## src/rtl/subdomain_sched_pkg.sv

```systemverilog
// Shared types and sizing helpers for the sub-domain resource schedulers.
package subdomain_sched_pkg;

  typedef enum logic [1:0] {
    IDLE    = 2'd0,
    GRANT   = 2'd1,
    RELEASE = 2'd2
  } sched_state_e;

  localparam int DEF_NUM_REQ = 5;

  // Index width for a vector of n entries; never narrower than one bit.
  function automatic int id_w(input int n);
    return (n > 1) ? $clog2(n) : 1;
  endfunction

endpackage

```

## src/rtl/subdomain_rr_pick.sv

```systemverilog
// Rotating priority encoder: first set request strictly after last_ptr,
// wrapping modulo NUM_REQ. Purely combinational so sibling schedulers can
// share it.
module rr_pick
  import subdomain_sched_pkg::*;
#(
  parameter int NUM_REQ = DEF_NUM_REQ,
  parameter int ID_W    = id_w(NUM_REQ)
) (
  input  logic [NUM_REQ-1:0] req,
  input  logic [ID_W-1:0]    last_ptr,
  output logic               any,
  output logic [ID_W-1:0]    idx
);

  // Walk the candidates in rotated order and keep the first hit.
  always_comb begin
    int cand;
    any  = 1'b0;
    idx  = '0;
    cand = 0;
    for (int k = 1; k <= NUM_REQ; k++) begin
      cand = (int'(last_ptr) + k) % NUM_REQ;
      if (!any && req[ID_W'(cand)]) begin
        any = 1'b1;
        idx = ID_W'(cand);
      end
    end
  end

endmodule

```

## src/rtl/subdomain_rr_scheduler.sv

```systemverilog
// Round-robin owner of the shared downstream resource for the leaf
// instances of one sub-domain, with a hold-time limit that revokes a
// grant that overstays.
//
// state   | meaning
// --------+----------------------------------------------------------
// IDLE    | no owner, arbitrating every cycle
// GRANT   | one requester owns the resource, hold_cnt running
// RELEASE | bus-off cycle after an owner leaves; arbitrates like IDLE
module subdomain_rr_scheduler
  import subdomain_sched_pkg::*;
#(
  parameter int  NUM_REQ  = DEF_NUM_REQ,
  parameter int  MAX_HOLD = 64,
  parameter int  CNT_W    = 16,
  localparam int ID_W     = id_w(NUM_REQ)
) (
  input  logic               clk,
  input  logic               rst,
  input  logic [NUM_REQ-1:0] req,
  input  logic [NUM_REQ-1:0] done,
  output logic [NUM_REQ-1:0] gnt,
  output logic               gnt_valid,
  output logic [ID_W-1:0]    gnt_id,
  output logic               timeout,
  output logic [ID_W-1:0]    timeout_id,
  output logic [CNT_W-1:0]   grant_cnt
);

  localparam logic [1:0] ST_IDLE    = IDLE;
  localparam logic [1:0] ST_GRANT   = GRANT;
  localparam logic [1:0] ST_RELEASE = RELEASE;

  // hold_cnt only ever reaches MAX_HOLD-1, so this width is sufficient.
  localparam int HOLD_W = id_w(MAX_HOLD);

  logic [1:0]        state;
  logic [ID_W-1:0]   last_ptr;
  logic [HOLD_W-1:0] hold_cnt;
  logic              pick_any;
  logic [ID_W-1:0]   pick_idx;
  logic              owner_leaves;
  logic              hold_expired;

  rr_pick #(
    .NUM_REQ (NUM_REQ),
    .ID_W    (ID_W)
  ) u_pick (
    .req      (req),
    .last_ptr (last_ptr),
    .any      (pick_any),
    .idx      (pick_idx)
  );

  // Owner-only release terms; strobes from other requesters never reach here.
  always_comb begin
    owner_leaves = done[gnt_id] || !req[gnt_id];
    hold_expired = (hold_cnt == HOLD_W'(MAX_HOLD - 1));
  end

  assign gnt_valid = |gnt;

  // Arbitration, ownership tracking, hold limit and grant counting.
  always_ff @(posedge clk or posedge rst) begin
    if (rst) begin
      state      <= ST_IDLE;
      gnt        <= '0;
      gnt_id     <= '0;
      last_ptr   <= ID_W'(NUM_REQ - 1);
      hold_cnt   <= '0;
      grant_cnt  <= '0;
      timeout    <= 1'b0;
      timeout_id <= '0;
    end else begin
      timeout <= 1'b0;
      case (state)
        ST_GRANT: begin
          hold_cnt <= hold_cnt + HOLD_W'(1);
          // A voluntary release in the limit cycle takes precedence.
          if (owner_leaves) begin
            state    <= ST_RELEASE;
            gnt      <= '0;
            last_ptr <= gnt_id;
          end else if (hold_expired) begin
            state      <= ST_RELEASE;
            gnt        <= '0;
            last_ptr   <= gnt_id;
            timeout    <= 1'b1;
            timeout_id <= gnt_id;
          end
        end
        default: begin
          if (pick_any) begin
            state    <= ST_GRANT;
            gnt      <= NUM_REQ'(1) << pick_idx;
            gnt_id   <= pick_idx;
            hold_cnt <= '0;
            if (grant_cnt != {CNT_W{1'b1}}) begin
              grant_cnt <= grant_cnt + CNT_W'(1);
            end
          end else begin
            state <= ST_IDLE;
          end
        end
      endcase
    end
  end

endmodule

```

## config.mk

```make
export PLATFORM = ihp-sg13g2
export DESIGN_NAME = subdomain_rr_scheduler
export DESIGN_NICKNAME = d
export VERILOG_FILES = /design/src/rtl/subdomain_sched_pkg.sv /design/src/rtl/subdomain_rr_pick.sv /design/src/rtl/subdomain_rr_scheduler.sv
export SDC_FILE = /design/constraint.sdc
export NUM_CORES = 1
export LEC_CHECK = 0
export BUFFER_PORTS_ARGS = -buffer_cell sg13g2_buf_4
export CAP_MARGIN = 10
export CORE_UTILIZATION = 50
export CTS_BUF_LIST = sg13g2_buf_2 sg13g2_buf_4 sg13g2_buf_8
export CTS_CLUSTER_SIZE = 7
export DETAILED_ROUTE_END_ITERATION = 16
export GPL_ROUTABILITY_DRIVEN = 0
export HOLD_SLACK_MARGIN = 0.02
export PLACE_DENSITY = 0.72
export SETUP_SLACK_MARGIN = 0.1
export SKIP_CTS_REPAIR_TIMING = 1
export SLEW_MARGIN = 20
export SYNTH_ARGS = -nofsm -noshare
export SYNTH_HDL_FRONTEND = slang
export SYNTH_SLANG_ARGS = --single-unit
```

## constraint.sdc

```tcl
create_clock -name clk -period 2.3 [get_ports clk]
set_clock_uncertainty 0.05 [all_clocks]
set_input_delay 0.115 -clock clk [delete_from_list [all_inputs] [get_ports clk]]
set_output_delay 0.115 -clock clk [all_outputs]
set_load 0.01 [all_outputs]
```

## ihp-sg13g2_excerpts/config.mk

```make
# Excerpt of ihp-sg13g2/config.mk
# A value set with ?= is a default, which the design's own settings replace.
export DONT_USE_CELLS += \
sg13g2_lgcp_1 \
sg13g2_sighold \
sg13g2_slgcp_1 \
sg13g2_dfrbp_2
export IO_PLACER_V ?= Metal2
export IO_PLACER_H ?= Metal3
export MIN_ROUTING_LAYER    ?= Metal2
export MAX_ROUTING_LAYER    ?= Metal5
```

## ihp-sg13g2_excerpts/tech.lef

```lef
# Excerpt of ihp-sg13g2/lef/sg13g2_tech.lef
LAYER Metal1
  TYPE ROUTING ;
  DIRECTION HORIZONTAL ;
  PITCH 0.42 ;
  WIDTH 0.16 ;
END Metal1
LAYER Metal2
  TYPE ROUTING ;
  DIRECTION VERTICAL ;
  PITCH 0.48 ;
  WIDTH 0.20 ;
END Metal2
LAYER Metal3
  TYPE ROUTING ;
  DIRECTION HORIZONTAL ;
  PITCH 0.42 ;
  WIDTH 0.20 ;
END Metal3
LAYER Metal4
  TYPE ROUTING ;
  DIRECTION VERTICAL ;
  PITCH 0.48 ;
  WIDTH 0.20 ;
END Metal4
LAYER Metal5
  TYPE ROUTING ;
  DIRECTION HORIZONTAL ;
  PITCH 0.42 ;
  WIDTH 0.20 ;
END Metal5
# Excerpt of ihp-sg13g2/lef/sg13g2_stdcell.lef
SITE CoreSite
  CLASS CORE ;
  SIZE 0.48 BY 3.78 ;
END CoreSite
```

## ihp-sg13g2_excerpts/setRC.tcl

```tcl
# Excerpt of ihp-sg13g2/setRC.tcl
# kohm/um and pF/um, for estimates until the routed wires are extracted.
set_layer_rc -layer Metal2 -resistance 2.53519E-03 -capacitance 1.69121E-04
set_layer_rc -layer Metal3 -resistance 1.54329E-03 -capacitance 1.82832E-04
set_layer_rc -layer Metal4 -resistance 6.31424E-04 -capacitance 1.66454E-04
set_layer_rc -layer Metal5 -resistance 6.84051E-04 -capacitance 8.57431E-05
set_wire_rc -signal -resistance 2.07259E-03 -capacitance 1.73072E-04
set_wire_rc -clock -resistance 2.48603E-03 -capacitance 1.44812E-04
```

## ihp-sg13g2_excerpts/cells.lib

```liberty
/* An excerpt, not the whole library; the values are those that the flow read. Cells: for some kinds
   of gate, the type with the most instances after synthesis. Some cells of the worst setup path
   after layout are included. Delay tables are given for some arcs of that path. Of an arc's
   conditions, only those that set its delay on the path are kept. Further tables are examples, with
   their first few index points only. Other cells, attributes and tables are omitted. */
/* ihp-sg13g2/lib/sg13g2_stdcell_typ_1p20V_25C.lib */
library (sg13g2_stdcell_typ_1p20V_25C) {
  delay_model : table_lookup;
  capacitive_load_unit (1,pf);
  leakage_power_unit : "1pW";
  time_unit : "1ns";
  voltage_unit : "1V";
  nom_temperature : 25;
  nom_voltage : 1.2;
  operating_conditions (sg13g2_stdcell_typ_1p20V_25C) {
    process : 1;
    temperature : 25;
    voltage : 1.2;
  }
  lu_table_template (TIMING_DELAY_7x7ds1) {
    variable_1 : input_net_transition;
    variable_2 : total_output_net_capacitance;
  }
  power_lut_template (passive_POWER_7x1ds1) {
    variable_1 : input_transition_time;
  }
  cell (sg13g2_a221oi_1) {
    area : 14.5152;
    pin (Y) {
      direction : "output";
      function : "!((A1*A2)+(B1*B2)+C1)";
      max_capacitance : 0.3;
      timing () {
        related_pin : "A1";
        timing_sense : negative_unate;
        timing_type : combinational;
        when : "(A2 * B1 * !B2 * !C1)";
        cell_rise (TIMING_DELAY_7x7ds1) {
          index_1 ("0.0186, 0.0966, 0.174, 0.3294, 0.6408, 1.263, 2.5074");
          index_2 ("0.001, 0.0234, 0.039, 0.0648, 0.108, 0.18, 0.3");
          values ( \
            "0.10679, 0.30735, 0.444921, 0.671691, 1.05128, 1.68375, 2.7378", \
            "0.135137, 0.3378, 0.475713, 0.703604, 1.08316, 1.71695, 2.77014", \
            "0.154811, 0.360753, 0.498959, 0.72667, 1.1073, 1.73988, 2.79421", \
            "0.183059, 0.401952, 0.541986, 0.770378, 1.15091, 1.784, 2.83895", \
            "0.219355, 0.471195, 0.61993, 0.854234, 1.2376, 1.87153, 2.92674", \
            "0.256057, 0.574737, 0.74316, 0.998888, 1.39894, 2.04265, 3.09675", \
            "0.29415, 0.717137, 0.92849, 1.22462, 1.67253, 2.3567, 3.43885" \
          );
        }
      }
    }
    pin (A1) {
      direction : "input";
      capacitance : 0.00296655;
    }
    pin (A2) {
      direction : "input";
      capacitance : 0.00300247;
    }
    pin (B1) {
      direction : "input";
      capacitance : 0.00292453;
    }
    pin (B2) {
      direction : "input";
      capacitance : 0.00302059;
    }
    pin (C1) {
      direction : "input";
      capacitance : 0.0028559;
    }
  }
  cell (sg13g2_dfrbpq_1) {
    area : 48.9888;
    cell_leakage_power : 510.516;
    pin (Q) {
      direction : "output";
      function : "IQ";
      max_capacitance : 0.3;
    }
    pin (CLK) {
      direction : "input";
      capacitance : 0.00276968;
      internal_power () {
        rise_power (passive_POWER_7x1ds1) {
          index_1 ("0.0186, 0.0966");
          values ( \
            "0.0110468, 0.0106605" \
          );
        }
      }
    }
    pin (D) {
      direction : "input";
      capacitance : 0.00141962;
    }
    pin (RESET_B) {
      direction : "input";
      capacitance : 0.00508666;
    }
    ff (IQ,IQN) {
      clear : "RESET_B'";
      clocked_on : "CLK";
      next_state : "D";
    }
  }
  cell (sg13g2_nand2_1) {
    area : 7.2576;
    cell_leakage_power : 81.2456;
    pin (Y) {
      direction : "output";
      function : "!(A*B)";
      max_capacitance : 0.3;
    }
    pin (A) {
      direction : "input";
      capacitance : 0.00288593;
    }
    pin (B) {
      direction : "input";
      capacitance : 0.00297812;
    }
  }
  cell (sg13g2_nand3_1) {
    area : 9.072;
    pin (Y) {
      direction : "output";
      function : "!(A*B*C)";
      max_capacitance : 0.3;
      timing () {
        related_pin : "B";
        timing_sense : negative_unate;
        timing_type : combinational;
        cell_fall (TIMING_DELAY_7x7ds1) {
          index_1 ("0.0186, 0.0966, 0.174, 0.3294, 0.6408, 1.263, 2.5074");
          index_2 ("0.001, 0.0234, 0.039, 0.0648, 0.108, 0.18, 0.3");
          values ( \
            "0.0533148, 0.188643, 0.281644, 0.435409, 0.692412, 1.12095, 1.83511", \
            "0.0793009, 0.223065, 0.316535, 0.470481, 0.727995, 1.15692, 1.87092", \
            "0.0964369, 0.254611, 0.349713, 0.504202, 0.761771, 1.19054, 1.9057", \
            "0.119542, 0.308527, 0.411013, 0.569884, 0.82877, 1.25777, 1.97299", \
            "0.151558, 0.395689, 0.514605, 0.689952, 0.960926, 1.39386, 2.10871", \
            "0.19783, 0.52577, 0.675432, 0.886294, 1.19177, 1.65365, 2.38264", \
            "0.268195, 0.709684, 0.911292, 1.18024, 1.55747, 2.09096, 2.88425" \
          );
        }
      }
    }
    pin (A) {
      direction : "input";
      capacitance : 0.00287977;
    }
    pin (B) {
      direction : "input";
      capacitance : 0.00300949;
    }
    pin (C) {
      direction : "input";
      capacitance : 0.00297917;
    }
  }
  cell (sg13g2_o21ai_1) {
    area : 9.072;
    cell_leakage_power : 126.64;
    pin (Y) {
      direction : "output";
      function : "!((A1+A2)*B1)";
      max_capacitance : 0.3;
    }
    pin (A1) {
      direction : "input";
      capacitance : 0.00337155;
    }
    pin (A2) {
      direction : "input";
      capacitance : 0.0033406;
    }
    pin (B1) {
      direction : "input";
      capacitance : 0.00320963;
    }
  }
}
```

The excerpt's cells in the synthesized netlist
instances and area
  cell type                      count  area of all instances (um^2)
  dfrbpq_1                       39     1910.6
  o21ai_1                        25     226.8
  nand2_1                        25     181.4
  nand3_1                        18     163.3
  a221oi_1                       9      130.6
  types not in the excerpt (25)  161    1779.7
  all cells                      277    4392.4

Slew, load and delay along the final worst setup path
With extracted wires. A load is pins plus wire; the timer also models wire resistance, so a delay can differ from the table's value at that load.

start of the path
  kind = register to register
  clock arrival at the launching flip-flop = 0.2220 ns

arcs
  cell type  arc     transitions  input wire delay (ns)  input slew (ns)  output load (pF)  arc delay (ns)  arrival at the output (ns)
  dfrbpq_1   CLK->Q  rise->rise   0.0000                 0.0426           0.0269            0.2429          0.4648
  buf_1      A->X    rise->rise   0.0001                 0.1148           0.0223            0.1509          0.6158
  mux2_2     S->X    rise->rise   0.0001                 0.0985           0.0227            0.1645          0.7804
  nand2b_1   A_N->Y  rise->rise   0.0005                 0.0650           0.0081            0.0928          0.8737
  nand3_1    B->Y    rise->fall   0.0001                 0.0539           0.0153            0.1540          1.0278
  o21ai_1    A1->Y   fall->rise   0.0001                 0.1568           0.0140            0.2073          1.2352
  a21oi_2    A2->Y   rise->fall   0.0001                 0.1748           0.0156            0.1252          1.3605
  a221oi_1   A1->Y   fall->rise   0.0002                 0.0826           0.0112            0.2218          1.5825
  buf_2      A->X    rise->rise   0.0001                 0.2010           0.0359            0.1793          1.7619
  nand4_1    D->Y    rise->fall   0.0005                 0.0856           0.0062            0.1470          1.9094
  xnor2_1    B->Y    fall->fall   0.0001                 0.1109           0.0021            0.1123          2.0217

at the end point
  data arrival time = 2.0217 ns
  required time = 2.3541 ns
  setup slack = 0.3324 ns

==> qor_table.md <==
| Stage | Parameter | Reported |
|---|---|---|
| run status | Status | complete, no violations |
| clocking | CTS root buffer | buf_4 |
| routing | Initial DRT Pass Iterations | 4 |
| place | Placed inst area | 4970 µm² |
| sta | Least-Margin Pin Slew | 337 ps |
| place | Total of buffers placed on input and output ports | 40 |
| sta | Remaining max-slew budget at the tightest pin | 86.5% |
| layout | Share of cells above drive strength 1 | 15.7% |
| routing | Number of remaining DRC errors | 0 |
| routing | Wire length per cell after detailed routing | 24.5 µm |
| clocking | Count of clock tree sinks | 39 |
| global routing | Global-route wire length before repair | 13.6 mm |
| hold path | Class of the tightest hold or removal check | input pin to asynchronous set/reset pin |
| global routing | Number of antenna violations at the first check in global routing | 0 |
| sta | Period Utilization, post-route | 85.5% |
| clocking | Buffers from clock root to sink, at most | 2 |
| logic synthesis | Combined area of all synthesized cells | 4390 µm² |
| routing | Via density per instance | 6.45 |
| sta | Hold WS | 197 ps |
| critical path | Startpoint type of the worst setup path | flop |
| sta | Unrepaired setup endpoints after global routing | no |
| sta | Max-fanout violation count | 0 |
| logic synthesis | Cell count after synthesis | 277 |
| critical path | CP Class | flop to flop |
| clocking | Worst skew pair latency | 220 ps |
| critical path | Arrival time reported for the critical path endpoint | 2020 ps |
| layout | Diode count | 0 |
| critical path | Bufs and invs on worst path | 2 |
| floorplanning | Area of the core | 8450 µm² |
| sta | Final Hold Viols | 0 |
| floorplanning | Effective utilization at floorplan | 52.0% |
| logic synthesis | Dominant register cell in the synthesized netlist | dfrbpq_1 |
| clocking | Num CTS Buffers | 9 |
| logic synthesis | Share of synthesized area occupied by flip-flops and latches | 43.5% |
| critical path | Reg-to-reg slack, setup | 330 ps |
| sta | Minimum clock period after layout | 1970 ps |
| critical path | Peak per-stage delay on the critical path | 240 ps |
| critical path | Crit Path Max Fanout | 8 |
| layout | Most common library cell in the layout ignoring fill and taps | buf_4 |
| clocking | H-tree levels | 3 |
| sta | Final Setup Violations | 0 |
| layout | Layout net count | 350 |
| global routing | Pin count of the biggest net entering global routing | 9 |
| floorplanning | Boundary Pins | 41 |
| global routing | Gr ovfl total | 0 |
| critical path | Type of destination of the critical path | flop |
| floorplanning | Total die area | 16600 µm² |
| global routing | Global-route total usage across every layer | 7.42% |
| sta | Fin Setup TNS | 0 ps |
| logic synthesis | Net Count, Synth | 289 |
| layout | Commonest non-fill, non-tap cells in the layout | 49 x buf_4, 39 x dfrbpq_1, 25 x o21ai_1, 25 x nand2_1, 22 x buf_1 |
| critical path | Chain of cells forming the critical path | buf_1, mux2_2, nand2b_1, nand3_1, o21ai_1, a21oi_2, a221oi_1, buf_2, nand4_1, xnor2_1 |
| floorplanning | # Taps | 0 |
| power and ir drop | Leakage power figure | 0.236 µW |
| floorplanning | Number of cell rows | 24 |
| flow run | # Max-Cap Violations | 0 |
| power and ir drop | IR drop worst, VDD | 3810 µV |
| routing | Routed via count | 2172 |
| power and ir drop | PD cells | 571 nW/µm² |
| floorplanning | Width of the chip | 129 µm |
| logic synthesis | Synthesis-stage register bit count | 39 |
| sta | Max frequency | 508 MHz |
| floorplanning | Die span in y | 129 µm |
| clocking | CTS tree | built |
| layout | Area Overhead vs Synth | 16.9% |
| logic synthesis | Number of warnings printed during yosys synthesis | 1 |
| routing | Starting DRC count in detailed routing | 179 |
| routing | Routed Wire Length | 8.25 mm |
| critical path | Cell family with most CP delay | compound AO/OA/AOI/OAI gates |
| global routing | Vias in the first global route | 2170 |
| critical path | Critical Path RT | 2350 ps |
| clocking | Clock slew seen by the registers of the worst setup and hold paths | 40 ps |
| logic synthesis | Mapped Avg Cell Area | 15.9 µm² |
| critical path | Worst-path cell with the longest stage delay | dfrbpq_1 |
| layout | Post-route cell area | 5130 µm² |
| place | DP Wirelength | 6.55 mm |
| routing | Count of antenna-violating nets left after detailed routing | 0 |
| logic synthesis | Count of different cell masters after synthesis | 30 |
| sta | Number of max-slew violations in the final report | 0 |
==> routing by layer <==
| metal | track usage [%] | part of all wire [%] | wire length (µm) |
|---|---|---|---|
| Metal5 | 0 | 0 | 0 |
| Metal4 | 0.462 | 4.4 | 362 |
| Metal3 | 10.8 | 40 | 3290 |
| Metal2 | 19.6 | 56 | 4600 |
==> state kept, by name (all words and copies together), names as in the netlist <==
register    flops
gnt             5
last_ptr        3
hold_cnt        6
gnt_id          3
state           2
grant_cnt      16
timeout_id      3
timeout         1
==> stage by stage <==
stage                     power [µW]  setup WS [ps]  utilization (%)  std cells
after floorplan                 2260            553                -        277
after global placement          2610            352             58.9        324
after detailed placement        2620            260             58.9        324
after CTS                       2920            251             60.5        334
after global routing            3160            134             60.8        337
final                           2930            332             60.8        337
==> worst reg2reg max path, stage delays in order, from the launching register on <==
cell	delay [ps]
dfrbpq_1	240
buf_1	150
mux2_2	160
nand2b_1	90
nand3_1	150
o21ai_1	210
a21oi_2	130
a221oi_1	220
buf_2	180
nand4_1	150
xnor2_1	110
==> power by group <==
group | total [µW] | switching [µW] | internal (µW)
sequential | 1290 | 116 | 1170
clock | 293 | 149 | 145
combinational | 1350 | 748 | 605
total | 2930 | 1010 | 1920
==> cells by family (layout without fill, tap and decap cells) <==
group	after synthesis	after routing	synth area share, %
and+or+nand+nor	121	121	24.9
DFF	39	39	43.5
AOI/OAI and AO/OA	58	58	13.8
muxes	13	13	7.23
xor gates and xnor gates	15	15	4.96
buffers and inverters	31	91	5.62
==> path summary, 6_finish.rpt <==
kind,startpoint,to,depth (start not counted)
max reg2reg,last_ptr[0],grant_cnt[8],10
min,rst,gnt[2],2
max,last_ptr[0],grant_cnt[8],10
max in group asynchronous,rst,timeout,4
min in group clk,req[4],gnt[4],5
min reg2reg,grant_cnt[11],grant_cnt[11],1
==> layout make-up <==
type | count | area [µm²]
clock buffer | 9 | 131
inverter | 17 | 92.5
multi-input combinational | 207 | 2240
fill | 455 | 3310
sequential | 39 | 1910
clock inverter | 1 | 5.44
timing repair buffer | 64 | 758
==> synth_stat cells, types with 3 or more instances <==
library cell	number	area share (%)
a22oi_1	6	1.5
and3_1	7	2.0
or2_1	5	1.0
o21ai_1	25	5.2
mux2_1	8	3.3
a221oi_1	9	3.0
nor3_1	6	1.2
dfrbpq_1	39	43
nand2b_1	9	1.9
mux4_1	4	3.5
and2_1	8	1.7
a21o_1	4	1.2
nor2_1	17	2.8
nand3_1	18	3.7
and4_1	3	0.99
nor4_1	4	0.99
buf_1	7	1.2
nand2_1	25	4.1
inv_1	17	2.1
xnor2_1	14	4.6
nand3b_1	3	0.87
a21oi_1	13	2.7
nand4_1	7	1.7
buf_2	3	0.62
nor2b_1	9	1.9
Power figures use the tool's default switching activity.
